`config.mk`:
```
export PLATFORM = ihp-sg13g2
export DESIGN_NAME = alu_issue_unit
export DESIGN_NICKNAME = d
export VERILOG_FILES = /design/src/rtl/alu_issue_unit.sv
export SDC_FILE = /design/constraint.sdc
export NUM_CORES = 1
export LEC_CHECK = 0
export ABC_AREA = 1
export BUFFER_PORTS_ARGS = -buffer_cell sg13g2_buf_1
export CORE_UTILIZATION = 57
export CTS_CLUSTER_DIAMETER = 200
export DETAILED_ROUTE_END_ITERATION = 12
export HOLD_SLACK_MARGIN = 0.1
export PLACE_DENSITY = 0.82
export SLEW_MARGIN = 5
export SYNTH_ARGS = -nofsm -noshare
export SYNTH_HDL_FRONTEND = slang
export SYNTH_SLANG_ARGS = --single-unit
```
`constraint.sdc`:
```
create_clock -name clk -period 1.65 [get_ports clk]
set_input_delay 0.4125 -clock clk [delete_from_list [all_inputs] [get_ports clk]]
set_output_delay 0.4125 -clock clk [all_outputs]
set_load 0.005 [all_outputs]
```
`src/rtl/alu_issue_unit.sv`:
```
// alu_issue_unit: front end for a 32-bit combinational ALU.
// Buffers tagged commands in a DEPTH-entry FIFO and issues the head to the ALU
// when the response register is free or being drained. The ALU result and zero
// flag are captured into a one-entry response register with the command's tag.
//
// Ports
//   clk, rst                      clock (rising edge), synchronous active-high reset
//   cmd_valid/cmd_ready           command channel handshake (ready = !full, low in reset)
//   cmd_a/cmd_b/cmd_opcode/cmd_tag command payload
//   alu_a/alu_b/alu_opcode        FIFO head to the ALU (zeros while the FIFO is empty)
//   alu_result/alu_zero           combinational ALU outputs
//   rsp_valid/rsp_ready           response channel handshake
//   rsp_result/rsp_zero/rsp_tag   captured response
//   issued_cnt                    commands issued, wraps mod 2^16
module alu_issue_unit #(
  parameter int unsigned DEPTH = 4,
  parameter int unsigned TAG_W = 4
) (
  input  logic             clk,
  input  logic             rst,
  input  logic             cmd_valid,
  output logic             cmd_ready,
  input  logic [31:0]      cmd_a,
  input  logic [31:0]      cmd_b,
  input  logic [2:0]       cmd_opcode,
  input  logic [TAG_W-1:0] cmd_tag,
  output logic [31:0]      alu_a,
  output logic [31:0]      alu_b,
  output logic [2:0]       alu_opcode,
  input  logic [31:0]      alu_result,
  input  logic             alu_zero,
  output logic             rsp_valid,
  input  logic             rsp_ready,
  output logic [31:0]      rsp_result,
  output logic             rsp_zero,
  output logic [TAG_W-1:0] rsp_tag,
  output logic [15:0]      issued_cnt
);

  localparam int unsigned AW = $clog2(DEPTH);
  localparam int unsigned PW = AW + 1;

  typedef enum logic [1:0] {StIdle, StRun, StStall} state_e;

  // FIFO storage; contents need no reset since the pointers define occupancy.
  logic [31:0]      mem_a   [DEPTH];
  logic [31:0]      mem_b   [DEPTH];
  logic [2:0]       mem_op  [DEPTH];
  logic [TAG_W-1:0] mem_tag [DEPTH];

  logic [PW-1:0]    wr_ptr_q, wr_ptr_d;
  logic [PW-1:0]    rd_ptr_q, rd_ptr_d;
  logic             rsp_valid_q, rsp_valid_d;
  logic [31:0]      rsp_result_q, rsp_result_d;
  logic             rsp_zero_q, rsp_zero_d;
  logic [TAG_W-1:0] rsp_tag_q, rsp_tag_d;
  logic [15:0]      issued_cnt_q, issued_cnt_d;
  state_e           state_q, state_d;

  logic empty, full, push, issue;
  logic [AW-1:0] wr_idx, rd_idx;

  assign wr_idx = wr_ptr_q[AW-1:0];
  assign rd_idx = rd_ptr_q[AW-1:0];
  assign empty  = (wr_ptr_q == rd_ptr_q);
  // Pointers carry one extra wrap bit to tell full from empty.
  assign full   = (wr_ptr_q[AW] != rd_ptr_q[AW]) && (wr_idx == rd_idx);

  assign cmd_ready = !full && !rst;
  assign push      = cmd_valid && cmd_ready;
  // No bypass: a command pushed this cycle is only visible to issue next cycle.
  assign issue     = !empty && (!rsp_valid_q || rsp_ready);

  assign alu_a      = empty ? 32'd0 : mem_a[rd_idx];
  assign alu_b      = empty ? 32'd0 : mem_b[rd_idx];
  assign alu_opcode = empty ? 3'd0  : mem_op[rd_idx];

  assign rsp_valid  = rsp_valid_q;
  assign rsp_result = rsp_result_q;
  assign rsp_zero   = rsp_zero_q;
  assign rsp_tag    = rsp_tag_q;
  assign issued_cnt = issued_cnt_q;

  always_comb begin
    wr_ptr_d     = wr_ptr_q;
    rd_ptr_d     = rd_ptr_q;
    rsp_valid_d  = rsp_valid_q;
    rsp_result_d = rsp_result_q;
    rsp_zero_d   = rsp_zero_q;
    rsp_tag_d    = rsp_tag_q;
    issued_cnt_d = issued_cnt_q;

    if (push) begin
      wr_ptr_d = wr_ptr_q + PW'(1);
    end
    if (issue) begin
      rd_ptr_d     = rd_ptr_q + PW'(1);
      rsp_valid_d  = 1'b1;
      rsp_result_d = alu_result;
      rsp_zero_d   = alu_zero;
      rsp_tag_d    = mem_tag[rd_idx];
      issued_cnt_d = issued_cnt_q + 16'd1;
    end else if (rsp_valid_q && rsp_ready) begin
      rsp_valid_d = 1'b0;
    end
  end

  // Status FSM; it observes the datapath but drives none of it.
  always_comb begin
    state_d = state_q;
    unique case (state_q)
      StIdle: begin
        if (push) state_d = StRun;
      end
      StRun: begin
        if (rsp_valid_q && !rsp_ready && !empty) begin
          state_d = StStall;
        end else if (empty && !push && (!rsp_valid_q || rsp_ready)) begin
          state_d = StIdle;
        end
      end
      StStall: begin
        if (rsp_ready) state_d = StRun;
      end
      default: state_d = StIdle;
    endcase
  end

  always_ff @(posedge clk) begin
    if (push) begin
      mem_a[wr_idx]   <= cmd_a;
      mem_b[wr_idx]   <= cmd_b;
      mem_op[wr_idx]  <= cmd_opcode;
      mem_tag[wr_idx] <= cmd_tag;
    end
  end

  always_ff @(posedge clk) begin
    if (rst) begin
      wr_ptr_q     <= '0;
      rd_ptr_q     <= '0;
      rsp_valid_q  <= 1'b0;
      rsp_result_q <= 32'd0;
      rsp_zero_q   <= 1'b0;
      rsp_tag_q    <= '0;
      issued_cnt_q <= 16'd0;
      state_q      <= StIdle;
    end else begin
      wr_ptr_q     <= wr_ptr_d;
      rd_ptr_q     <= rd_ptr_d;
      rsp_valid_q  <= rsp_valid_d;
      rsp_result_q <= rsp_result_d;
      rsp_zero_q   <= rsp_zero_d;
      rsp_tag_q    <= rsp_tag_d;
      issued_cnt_q <= issued_cnt_d;
      state_q      <= state_d;
    end
  end

endmodule

```
==> out/summary.log, run 1 <==
INFO  synthesis      synth-main-ff-cell=sg13g2_dfrbpq_1
INFO  global_route   first_global_vias=14,200
INFO  worst_setup_path timing.critical_path.to_type=output port
INFO  outcome        outcome=finished with violations
INFO  placement      placed_cell_area=0.0345mm²
INFO  synthesis      synth.yosys.seq_area_share=0.581
INFO  timing         final_critical_path_setup_slack=-70.2ps
INFO  detailed_routing first_pass_iters=5
INFO  timing         max_clock_freq=581MHz
INFO  flow_run       timing.max_cap.violations=0
INFO  cts            cts.clk_slew.worst_paths=30ps
INFO  synthesis      syn_avg_cell_area=15.5µm²
INFO  worst_setup_path reg2reg_to=mem_b[2][10]
INFO  worst_setup_path critPathKind=flop to output port
INFO  timing         rsz0062_at_grt=true
INFO  global_route   grtUsageTotal=0.113
INFO  detailed_routing drt_iter0_markers=922
INFO  synthesis      synth_area=0.0292mm²
INFO  detailed_routing wl_metal3=25.4mm
INFO  cts            numCtsBuffers=53
INFO  detailed_routing ant_nets=0
INFO  cts            maximum_clock_insertion_buffer_count=3
INFO  timing         fin_skew=12.3ps
INFO  cts            cts-htree-levels=3
INFO  timing         setup_tns=-1380ps
INFO  timing         timing_max_transition_violations_final=0
INFO  worst_setup_path cp.required=1240ps
INFO  global_route   global_route_wire_length_before_repair=94.0mm
INFO  final_layout   layout.nets=2,745
INFO  power          share_of_total_power_in_the_clock_network=0.243
INFO  worst_setup_path cp-startpoint=wr_ptr_q[2]
INFO  cts            cts_num_sinks=346
INFO  worst_setup_path critical_path.reg2reg.startpoint=wr_ptr_q[1]
INFO  power          vdd.ir_drop.worst=22.9mV
INFO  detailed_routing routed-wl-metal4=2.53mm
INFO  synthesis      yosys_warnings=1
INFO  timing         max_slew.worst_pin.slew=214ps
INFO  detailed_routing drt_metal2_wl=32.3mm
INFO  timing         period_share=1.04
INFO  synthesis      synth_cell_type_count=23
INFO  final_layout   post_route_cells_drive_above_1_share=0.0932
INFO  cts            clock_tree_from_tritoncts=done
INFO  timing         setup_violations=38
INFO  detailed_routing via_count=14,300
INFO  floorplan      die_h=261µm
INFO  placement      place_congestion=0.547
INFO  final_layout   antenna_cells_inserted=0
INFO  timing         finalWorstPathRequiredPeriod=1720ps
INFO  power          combPwrFrac=0.275
INFO  detailed_routing post_drt_wl_per_cell=22.8µm
INFO  global_route   gr-total-overflow=0
INFO  worst_setup_path cp_max_fo=5
INFO  global_route   antenna_violations_before_repair=0
INFO  power          netSwitchingFraction=0.249
INFO  synthesis      number_of_instances_in_the_synthesized_netlist=1,888
INFO  floorplan      die_area=0.0683mm²
INFO  placement      pre_cts_slack=-84.1ps
INFO  floorplan      num_io_pins=230
INFO  power          p_leak=1040nW
INFO  power          power.net_switching=7.29mW
INFO  hold_path      tightest_hold_check_type=input pin to flop
INFO  floorplan      rows=59
INFO  worst_setup_path worst_path_arrival=1310ps
INFO  placement      port-buffer-count=229
INFO  outcome        failed_checks=setup timing
INFO  detailed_routing drt-vias-per-instance=5.43
INFO  placement      placed_cells_incl_taps=2,564
INFO  timing         timing.final.hold_violations=0
INFO  cts            clkLatencyLatePin=320ps
INFO  final_layout   layout_common_cells=sg13g2_o21ai_1, sg13g2_nand2_1, sg13g2_tiehi
INFO  synthesis      synth.ff_latch_count=346
INFO  detailed_routing detail_route.wirelength=60.2mm
INFO  power          power_density=769mW/mm²
INFO  final_layout   postLayoutCellArea=0.0381mm²
INFO  placement      place.detailed.hpwl=45.6mm
INFO  detailed_routing route.detailed.drc=0
INFO  final_layout   syn_to_final_growth=30.6%
INFO  final_layout   mostFrequentLayoutCell=sg13g2_o21ai_1
INFO  timing         number_of_max_fanout_violations_in_the_final_report=0
INFO  global_route   grt_max_degree=9
INFO  floorplan      die_w=261µm
INFO  final_layout   instances_no_fill=2,640
INFO  floorplan      well_tap_count=0
INFO  cts            clock_tree.root_cell=sg13g2_buf_8
INFO  worst_setup_path critical_path.startpoint_type=flop
INFO  power          cell_internal_pwr=22.0mW
INFO  worst_setup_path critPathCapture=alu_b[0]
INFO  timing         relSlewSlack=0.915
INFO  worst_setup_path worstRegToRegCells=12
INFO  worst_setup_path rrSetupSlack=100ps
INFO  floorplan      floorplan.initialDensity=0.580
INFO  power          seq_power_share=0.481
INFO  floorplan      floorplan.core_area=0.0503mm²
## power by group through the flow
stage | sequential, mW | combinational [mW] | clock, mW
floorplan | 14.0 | 3.83 | 0
global placement | 14.1 | 6.24 | 0
detailed placement | 14.2 | 6.46 | 0
CTS | 14.1 | 7.73 | 7.17
global route | 14.2 | 8.88 | 7.47
finish | 14.1 | 8.07 | 7.13
## cell families after synthesis
group                  Yosys count  share of synthesized area
AO/OA/AOI/OAI                  577                      0.184
AND/OR/NAND/NOR                567                      0.148
buffers and inverters          393                     0.0845
flip-flops                     346                      0.581
XOR/XNOR                         4                    0.00199
other                            1                   0.000249
## registers in the layout (all words and copies together) (netlist names), named ones only
register	cells
mem_a	128
mem_b	128
rsp_result	32
issued_cnt	16
mem_tag	16
mem_op	12
rsp_tag	4
rd_ptr_q	3
wr_ptr_q	3
rsp_valid	1
rsp_zero	1
## how the worst min path moves through the flow
stage,to,depth (start not counted),startpoint
final,mem_a[3][2],3,cmd_a[2]
after global routing,mem_a[3][9],3,cmd_a[9]
after CTS,mem_a[3][2],3,cmd_a[2]
after detailed placement,rsp_result[3],2,rsp_result[3]
after global placement,rsp_result[28],2,rsp_result[28]
after floorplan,mem_a[0][0],2,mem_a[0][0]
## worst max-delay path: stages, from the launching register on
cell	delay [ps]
sg13g2_dfrbpq_1	200
sg13g2_xnor2_1	130
sg13g2_nand3_1	170
sg13g2_inv_2	90
sg13g2_buf_8	120
sg13g2_buf_16	80
sg13g2_buf_8	70
sg13g2_nor2_1	50
sg13g2_buf_1	80
## stage by stage
stage	power, mW	utilization	hold slack [ps]
finish	29.3	0.758	263
global route	30.6	0.758	237
CTS	29.0	0.751	232
detailed placement	20.6	0.686	277
global placement	20.3	0.686	274
floorplan	17.8	-	266
## cell type report
class                   count  area [µm²]
repair buffers            482        4910
clock buffers              58        2430
fillers                  2124       12200
multi-input cells        1148        9870
flip-flops and latches    346       17000
inverters                 260        1430
tie cells                 346        2510
## routing by layer
layer | vias to the layer above | GRT usage | part of all wire
Metal1 | 7514 | - | -
Metal2 | 6414 | 0.290 | 0.54
Metal4 | 0 | 0.00284 | 0.042
Metal5 | - | 0 | 0
Metal3 | 394 | 0.173 | 0.42
## cell usage after synthesis, types with 2 or more instances
| cell | n | area [µm²] |
|---|---|---|
| sg13g2_nand2b_1 | 68 | 617 |
| sg13g2_nor3_1 | 18 | 163 |
| sg13g2_o21ai_1 | 389 | 3530 |
| sg13g2_nor2_1 | 96 | 697 |
| sg13g2_inv_1 | 260 | 1420 |
| sg13g2_a22oi_1 | 67 | 727 |
| sg13g2_nand2_1 | 364 | 2640 |
| sg13g2_nor2b_1 | 5 | 45.4 |
| sg13g2_dfrbpq_1 | 346 | 17000 |
| sg13g2_a21oi_1 | 117 | 1060 |
| sg13g2_nand3_1 | 5 | 45.4 |
| sg13g2_nor3_2 | 2 | 32.7 |
| sg13g2_xnor2_1 | 4 | 58.1 |
| sg13g2_and2_1 | 5 | 45.4 |
| sg13g2_buf_4 | 3 | 43.5 |
| sg13g2_buf_2 | 36 | 327 |
| sg13g2_a221oi_1 | 4 | 58.1 |
| sg13g2_buf_1 | 94 | 682 |
## repair_timing
action | in CTS | in global routing
hold buffers | 0 | 0
resized for setup | 119 | 56
setup buffers | 13 | 6
endpoints found under the setup margin | 67 | 151
pin swaps | 37 | 29
(Power assumes the default switching activity.)
==> run 2, diff against run 1 <==
--- a/config.mk
+++ b/config.mk
@@ -7,11 +7,12 @@
 export LEC_CHECK = 0
 export ABC_AREA = 1
 export BUFFER_PORTS_ARGS = -buffer_cell sg13g2_buf_1
-export CORE_UTILIZATION = 57
+export CORE_UTILIZATION = 59
+export CTS_BUF_LIST = sg13g2_buf_8
 export CTS_CLUSTER_DIAMETER = 200
 export DETAILED_ROUTE_END_ITERATION = 12
 export HOLD_SLACK_MARGIN = 0.1
-export PLACE_DENSITY = 0.82
+export PLACE_DENSITY = 0.84
 export SLEW_MARGIN = 5
 export SYNTH_ARGS = -nofsm -noshare
 export SYNTH_HDL_FRONTEND = slang
==> out/summary.log, run 2 (synthesized netlist as in run 1, its figures left out) <==
INFO  worst_setup_path cp.required=1240ps [about the same]
INFO  placement      pre_cts_slack=27.9ps [was -84.1 ps]
INFO  floorplan      die_w=257µm [was 261 µm]
INFO  timing         timing_max_transition_violations_final=0 [unchanged]
INFO  floorplan      die_area=0.0663mm² [was 0.0683 mm²]
INFO  floorplan      floorplan.core_area=0.0486mm² [was 0.0503 mm²]
INFO  outcome        outcome=finished clean [was finished with violations]
INFO  floorplan      rows=58 [was 59]
INFO  placement      place_congestion=0.506 [was 0.547]
INFO  timing         setup_violations=0 [was 38]
INFO  worst_setup_path cp_max_fo=7 [was 5]
INFO  final_layout   instances_no_fill=2,652 [was 2,640]
INFO  timing         timing.final.hold_violations=0 [unchanged]
INFO  placement      placed_cell_area=0.0345mm² [about the same]
INFO  timing         number_of_max_fanout_violations_in_the_final_report=0 [unchanged]
INFO  timing         finalWorstPathRequiredPeriod=1650ps [was 1720 ps]
INFO  cts            cts.clk_slew.worst_paths=30ps [about the same]
INFO  timing         relSlewSlack=0.917 [was 0.915]
INFO  power          combPwrFrac=0.314 [was 0.275]
INFO  power          power_density=728mW/mm² [was 769 mW/mm²]
INFO  timing         final_critical_path_setup_slack=3.94ps [was -70.2 ps]
INFO  global_route   grt_util_metal2=0.289 [was 0.290]
INFO  final_layout   antenna_cells_inserted=0 [unchanged]
INFO  worst_setup_path timing.critical_path.to_type=output port [unchanged]
INFO  power          vdd.ir_drop.worst=36.4mV [was 22.9 mV]
INFO  timing         period_share=0.998 [was 1.04]
INFO  global_route   grt_max_degree=9 [unchanged]
INFO  global_route   antenna_violations_before_repair=0 [unchanged]
INFO  worst_setup_path critical_path.startpoint_type=flop [unchanged]
INFO  floorplan      die_h=257µm [was 261 µm]
INFO  flow_run       timing.max_cap.violations=0 [unchanged]
INFO  placement      place.detailed.hpwl=45.4mm [was 45.6 mm]
INFO  power          p_leak=967nW [was 1040 nW]
INFO  cts            numCtsBuffers=53 [unchanged]
INFO  worst_setup_path critPathKind=flop to output port [unchanged]
INFO  final_layout   layout.nets=2,757 [was 2,745]
INFO  detailed_routing first_pass_iters=4 [was 5]
INFO  timing         hold-worst-slack=284ps [was 263 ps]
INFO  global_route   globalRoute.busiestLayer=Metal2 [unchanged]
INFO  detailed_routing ant_nets=0 [unchanged]
INFO  power          cell_internal_pwr=20.2mW [was 22.0 mW]
INFO  final_layout   syn_to_final_growth=28.2% [was 30.6%]
INFO  cts            clock_tree.root_cell=sg13g2_buf_8 [unchanged]
INFO  power          seq_power_share=0.517 [was 0.481]
INFO  cts            clock_tree_from_tritoncts=done [unchanged]
INFO  power          share_of_total_power_in_the_clock_network=0.169 [was 0.243]
INFO  final_layout   filler_cell_count=1,985 [was 2,124]
INFO  final_layout   mostFrequentLayoutCell=sg13g2_o21ai_1 [unchanged]
INFO  cts            cts_num_sinks=346 [unchanged]
INFO  detailed_routing post_drt_wl_per_cell=22.8µm [about the same]
INFO  timing         max_slew.worst_pin.slew=209ps [was 214 ps]
INFO  global_route   gr-total-overflow=0 [unchanged]
INFO  cts            clkLatencyLatePin=290ps [was 320 ps]
INFO  floorplan      floorplan.initialDensity=0.601 [was 0.580]
INFO  hold_path      tightest_hold_check_type=flop to flop [was input pin to flop]
INFO  floorplan      well_tap_count=0 [unchanged]
INFO  timing         max_clock_freq=608MHz [was 581 MHz]
INFO  global_route   first_global_vias=14,200 [about the same]
INFO  final_layout   postLayoutCellArea=0.0374mm² [was 0.0381 mm²]
INFO  detailed_routing route.detailed.drc=0 [unchanged]
INFO  detailed_routing via_count=14,500 [was 14,300]
INFO  placement      placed_cells_incl_taps=2,561 [was 2,564]
INFO  final_layout   post_route_cells_drive_above_1_share=0.103 [was 0.0932]
INFO  timing         rsz0062_at_grt=true [unchanged]
INFO  power          power.net_switching=6.99mW [was 7.29 mW]
INFO  detailed_routing drt_iter0_markers=906 [was 922]
INFO  placement      port-buffer-count=229 [unchanged]
INFO  global_route   metal4_track_utilization_from_global_routing=0.00202 [was 0.00284]
INFO  global_route   routing_usage_on_metal3=0.175 [was 0.173]
INFO  worst_setup_path worst_path_arrival=1230ps [was 1310 ps]
INFO  power          netSwitchingFraction=0.257 [was 0.249]
INFO  global_route   global_route_wire_length_before_repair=91.2mm [was 94.0 mm]
INFO  floorplan      num_io_pins=230 [unchanged]
INFO  timing         fin_skew=7.29ps [was 12.3 ps]
INFO  detailed_routing detail_route.wirelength=60.3mm [was 60.2 mm]
INFO  cts            cts-htree-levels=3 [unchanged]
INFO  timing         setup_tns=0ps [was -1380 ps]
INFO  final_layout   layout_common_cells=sg13g2_o21ai_1, sg13g2_nand2_1, sg13g2_tiehi [unchanged]
INFO  detailed_routing drt-vias-per-instance=5.48 [was 5.43]
INFO  cts            maximum_clock_insertion_buffer_count=3 [unchanged]
INFO  global_route   grtUsageTotal=0.114 [was 0.113]
[run 2: changes by cell type in the layout (fill, tap and decap cells not counted), sizes merged]
cell / before / now
buf: 540 / 551
inv: 260 / 261
[run 2: critical path, stage by stage (launching register included)]
cell             delay, ps
sg13g2_dfrbpq_2        220
sg13g2_inv_4            60
sg13g2_buf_16          100
sg13g2_buf_16           80
sg13g2_buf_2            80
sg13g2_o21ai_1         100
sg13g2_a22oi_1         130
sg13g2_nor2_1           80
sg13g2_buf_2            90
[run 2: what timing repair did]
action / in CTS / in global routing
gates resized for setup: 104 / 128
cloned: 0 / 0
setup buffers: 12 / 23
pin swaps: 22 / 72
setup endpoints to repair: 67 / 120
hold buffers: 0 / 0
[run 2: final timing paths]
kind             startpoint        endpoint  slack, ps  depth (start not counted)
max                    flop       alu_a[12]          4                          8
max reg2reg     wr_ptr_q[1]  issued_cnt[13]         40                         12
min reg2reg  rsp_result[28]  rsp_result[28]        280                          2
min          rsp_result[28]  rsp_result[28]        280                          2
[run 2: cell type report]
| type | instances | area [µm²] | area share |
|---|---|---|---|
| clock buffers | 57 | 1340 | 0.0359 |
| clock inverters | 1 | 18.1 | 0.000485 |
| inverters | 260 | 1420 | 0.0380 |
| multi-input cells | 1148 | 9910 | 0.265 |
| flip-flops and latches | 346 | 17000 | 0.453 |
| tie cells | 346 | 2510 | 0.0671 |
| repair buffers | 494 | 5250 | 0.140 |
[run 2: routing by layer]
metal   vias up  routed length (µm)
Metal5        -                  58
Metal4        4                2740
Metal3      465               25000
Metal2     6516               32500
Metal1     7543                   -
[run 2: power by group through the flow]
stage	Combinational (mW)	Sequential, mW	Clock [mW]
4_1_cts	7.31	14.1	4.63
2_1_floorplan	3.83	14.0	0
5_1_grt	9.34	14.2	4.93
6_report	8.55	14.1	4.60
3_3_place_gp	6.20	14.1	0
3_5_place_dp	6.42	14.1	0
[run 2: through the flow]
step	util	power (mW)
after CTS	0.751	26.0
after global routing	0.770	28.5
after floorplan	-	17.8
after detailed placement	0.709	20.6
final	0.770	27.2
after global placement	0.709	20.3
==> run 3, diff against run 2 <==
--- a/config.mk
+++ b/config.mk
@@ -7,12 +7,12 @@
 export LEC_CHECK = 0
 export ABC_AREA = 1
 export BUFFER_PORTS_ARGS = -buffer_cell sg13g2_buf_1
-export CORE_UTILIZATION = 59
+export CORE_UTILIZATION = 54
 export CTS_BUF_LIST = sg13g2_buf_8
 export CTS_CLUSTER_DIAMETER = 200
 export DETAILED_ROUTE_END_ITERATION = 12
 export HOLD_SLACK_MARGIN = 0.1
-export PLACE_DENSITY = 0.84
+export PLACE_DENSITY = 0.78
 export SLEW_MARGIN = 5
 export SYNTH_ARGS = -nofsm -noshare
 export SYNTH_HDL_FRONTEND = slang
==> out/summary.log, run 3 (synthesized netlist as in run 1, its figures left out) <==
INFO  outcome        outcome=finished with violations [was finished clean]
INFO  outcome        failed_checks=setup timing
INFO  timing         fin_skew=10.1ps [was 7.29 ps]
INFO  timing         setup_violations=1 [was 0]
INFO  hold_path      min_from=rsp_result[27] [was rsp_result[28]]
INFO  final_layout   layout.nets=2,738 [was 2,757]
INFO  floorplan      die_w=268µm [was 257 µm]
INFO  global_route   grt_max_degree=9 [unchanged]
INFO  cts            cts-hold-fix-buffers=0 [unchanged]
INFO  detailed_routing first_pass_iters=5 [was 4]
INFO  timing         hold-worst-slack=286ps [was 284 ps]
INFO  power          power.net_switching=6.76mW [was 6.99 mW]
INFO  cts            cts-htree-levels=3 [unchanged]
INFO  floorplan      die_area=0.0716mm² [was 0.0663 mm²]
INFO  timing         rsz0062_at_grt=true [unchanged]
INFO  worst_setup_path cp_top_family=buffers and inverters [unchanged]
INFO  timing         relSlewSlack=0.923 [was 0.917]
INFO  timing         number_of_max_fanout_violations_in_the_final_report=0 [unchanged]
INFO  worst_setup_path rrSetupSlack=150ps [was 40 ps]
INFO  power          combPwrFrac=0.296 [was 0.314]
INFO  hold_path      min_delay_worst_endpoint=rsp_result[27] [was rsp_result[28]]
INFO  power          p_leak=1250nW [was 967 nW]
INFO  floorplan      well_tap_count=0 [unchanged]
INFO  final_layout   layout_common_cells=sg13g2_o21ai_1, sg13g2_nand2_1, sg13g2_tiehi [unchanged]
INFO  worst_setup_path critical-path-top-cell-by-count=sg13g2_buf_8
INFO  worst_setup_path worst_path_largest_cell_delay=220ps [about the same]
INFO  timing         period_share=1.00 [was 0.998]
INFO  worst_setup_path critPathSlowestCell=sg13g2_dfrbpq_2 [unchanged]
INFO  global_route   first_global_vias=14,400 [was 14,200]
INFO  cts            clkLatencyLatePin=290ps [about the same]
INFO  timing         finalWorstPathRequiredPeriod=1650ps [about the same]
INFO  worst_setup_path critPathKind=flop to output port [unchanged]
INFO  hold_path      tightest_hold_check_type=flop to flop [unchanged]
INFO  worst_setup_path critical_path.reg2reg.startpoint=rd_ptr_q[0] [was wr_ptr_q[1]]
INFO  floorplan      floorplan.core_area=0.0535mm² [was 0.0486 mm²]
INFO  worst_setup_path cp_max_fo=8 [was 7]
INFO  timing         max_clock_freq=605MHz [was 608 MHz]
INFO  detailed_routing post_drt_wl_per_cell=21.8µm [was 22.8 µm]
INFO  global_route   gr-total-overflow=0 [unchanged]
INFO  worst_setup_path worstRegToRegCells=9 [was 12]
INFO  power          netSwitchingFraction=0.255 [was 0.257]
INFO  power          vdd.ir_drop.worst=23.4mV [was 36.4 mV]
INFO  placement      place.detailed.hpwl=45.0mm [was 45.4 mm]
INFO  floorplan      num_io_pins=230 [unchanged]
INFO  final_layout   post_route_cells_drive_above_1_share=0.106 [was 0.103]
INFO  global_route   global_route_wire_length_before_repair=90.3mm [was 91.2 mm]
INFO  timing         timing_max_transition_violations_final=0 [unchanged]
INFO  timing         timing.final.hold_violations=0 [unchanged]
INFO  cts            cts_num_sinks=346 [unchanged]
INFO  final_layout   syn_to_final_growth=26.6% [was 28.2%]
INFO  global_route   grtUsageTotal=0.102 [was 0.114]
INFO  hold_path      min_delay_path_depth=2 [unchanged]
INFO  final_layout   instances_no_fill=2,633 [was 2,652]
INFO  cts            clock_tree.root_cell=sg13g2_buf_8 [unchanged]
INFO  worst_setup_path critical_path.startpoint_type=flop [unchanged]
INFO  global_route   antenna_violations_before_repair=0 [unchanged]
INFO  floorplan      floorplan.initialDensity=0.546 [was 0.601]
INFO  timing         final_critical_path_setup_slack=-3.43ps [was 3.94 ps]
INFO  worst_setup_path reg2reg_to=rsp_result[12] [was issued_cnt[13]]
INFO  power          power_density=718mW/mm² [was 728 mW/mm²]
INFO  cts            clock_tree_from_tritoncts=done [unchanged]
INFO  detailed_routing route.detailed.drc=0 [unchanged]
INFO  timing         max_slew.worst_pin.slew=192ps [was 209 ps]
INFO  cts            maximum_clock_insertion_buffer_count=3 [unchanged]
INFO  final_layout   antenna_cells_inserted=0 [unchanged]
INFO  flow_run       timing.max_cap.violations=0 [unchanged]
INFO  floorplan      die_h=268µm [was 257 µm]
INFO  final_layout   mostFrequentLayoutCell=sg13g2_o21ai_1 [unchanged]
INFO  worst_setup_path total_buffers_and_inverters_traversed_by_the_critical_path=6 [was 5]
INFO  cts            numCtsBuffers=53 [unchanged]
INFO  detailed_routing via_count=14,000 [was 14,500]
INFO  cts            cts.clk_slew.worst_paths=30ps [about the same]
INFO  floorplan      rows=61 [was 58]
INFO  power          cell_internal_pwr=19.8mW [was 20.2 mW]
INFO  detailed_routing drt-vias-per-instance=5.33 [was 5.48]
INFO  worst_setup_path worst_path_arrival=1240ps [was 1230 ps]
INFO  detailed_routing drt_iter0_markers=682 [was 906]
INFO  worst_setup_path worstPathCellList=inv_4 -> buf_8 -> buf_16 -> buf_8 -> buf_4 -> nand2_1 -> o21ai_1 -> a22oi_1 -> nor2_2 -> buf_2 [was inv_4 -> buf_16 -> buf_16 -> buf_2 -> o21ai_1 -> a22oi_1 -> nor2_1 -> buf_2]
INFO  placement      placed_cells_incl_taps=2,560 [was 2,561]
INFO  placement      port-buffer-count=229 [unchanged]
INFO  worst_setup_path cp.required=1240ps [about the same]
INFO  power          share_of_total_power_in_the_clock_network=0.174 [was 0.169]
INFO  worst_setup_path timing.critical_path.to_type=output port [unchanged]
INFO  detailed_routing detail_route.wirelength=57.4mm [was 60.3 mm]
INFO  detailed_routing ant_nets=0 [unchanged]
INFO  placement      place_congestion=0.556 [was 0.506]
INFO  power          seq_power_share=0.530 [was 0.517]
run 3: changes by cell type in the layout (fill, tap and decap cells not counted):
cell	before	now
sg13g2_buf_8	93	90
sg13g2_a21oi_1	116	117
sg13g2_nand2_1	354	362
sg13g2_buf_2	85	91
sg13g2_a21oi_2	1	0
sg13g2_buf_1	331	307
sg13g2_buf_16	20	10
sg13g2_nor2_1	71	59
sg13g2_nand2_2	10	2
sg13g2_buf_4	22	34
sg13g2_nor2_2	26	38
run 3: worst register-to-register path, stage delays in order, from the launching register on:
cell	delay, ps
sg13g2_dfrbpq_2	190
sg13g2_xnor2_1	100
sg13g2_nand3_1	170
sg13g2_buf_1	110
sg13g2_nand2_1	90
sg13g2_buf_1	160
sg13g2_buf_1	180
sg13g2_buf_1	190
sg13g2_o21ai_1	90
sg13g2_a21oi_1	80
run 3: area by class of cell:
| type | instances | area [µm²] |
|---|---|---|
| clock buffers | 57 | 1340 |
| fillers | 2551 | 16500 |
| flip-flops and latches | 346 | 17000 |
| inverters | 260 | 1420 |
| clock inverters | 1 | 18.1 |
| tie cells | 346 | 2510 |
| multi-input cells | 1148 | 9920 |
| repair buffers | 475 | 4780 |
run 3: repair_timing:
| item | CTS | global route |
|---|---|---|
| pin swaps | 22 | 36 |
| setup buffers | 12 | 3 |
| endpoints found under the setup margin | 67 | 72 |
| resized for setup | 103 | 72 |
run 3: how the worst max path moves through the flow:
stage          cells after the start  slack [ps]     endpoint         from
2_1_floorplan                      9         310  mem_a[0][0]          rst
3_3_place_gp                       9          50    alu_b[12]         flop
3_5_place_dp                       9          50     alu_b[2]         flop
4_1_cts                            8         -50    alu_b[11]  rd_ptr_q[2]
5_1_grt                            8        -140    alu_b[15]  rd_ptr_q[0]
6_report                          10          -3    alu_b[24]         flop
run 3: power groups by stage:
stage          combinational [mW]  sequential (mW)  clock (mW)
2_1_floorplan                3.83             14.0           0
3_3_place_gp                 6.30             14.1           0
3_5_place_dp                 6.46             14.2           0
4_1_cts                      7.43             14.1        4.67
5_1_grt                      8.71             14.2        4.97
6_report                     7.86             14.1        4.62
run 3: stage by stage:
stage	power, mW	utilization	setup WS [ps]	cell area (µm²)	setup TNS [ps]
after floorplan	17.8	-	306	31700	0
after CTS	26.2	0.685	-53.7	36600	-2230
after global placement	20.4	0.648	52.6	34600	0
final	26.5	0.691	-3.43	37000	-3.43
after global routing	27.9	0.691	-143	37000	-8070
after detailed placement	20.6	0.648	50.7	34600	0
run 3: metal layers:
layer,vias up,routed length [µm],GRT usage
Metal1,7506,-,-
Metal2,6277,31200,0.258
Metal3,251,24900,0.162
Metal4,0,1330,0.000539
Metal5,-,0,0
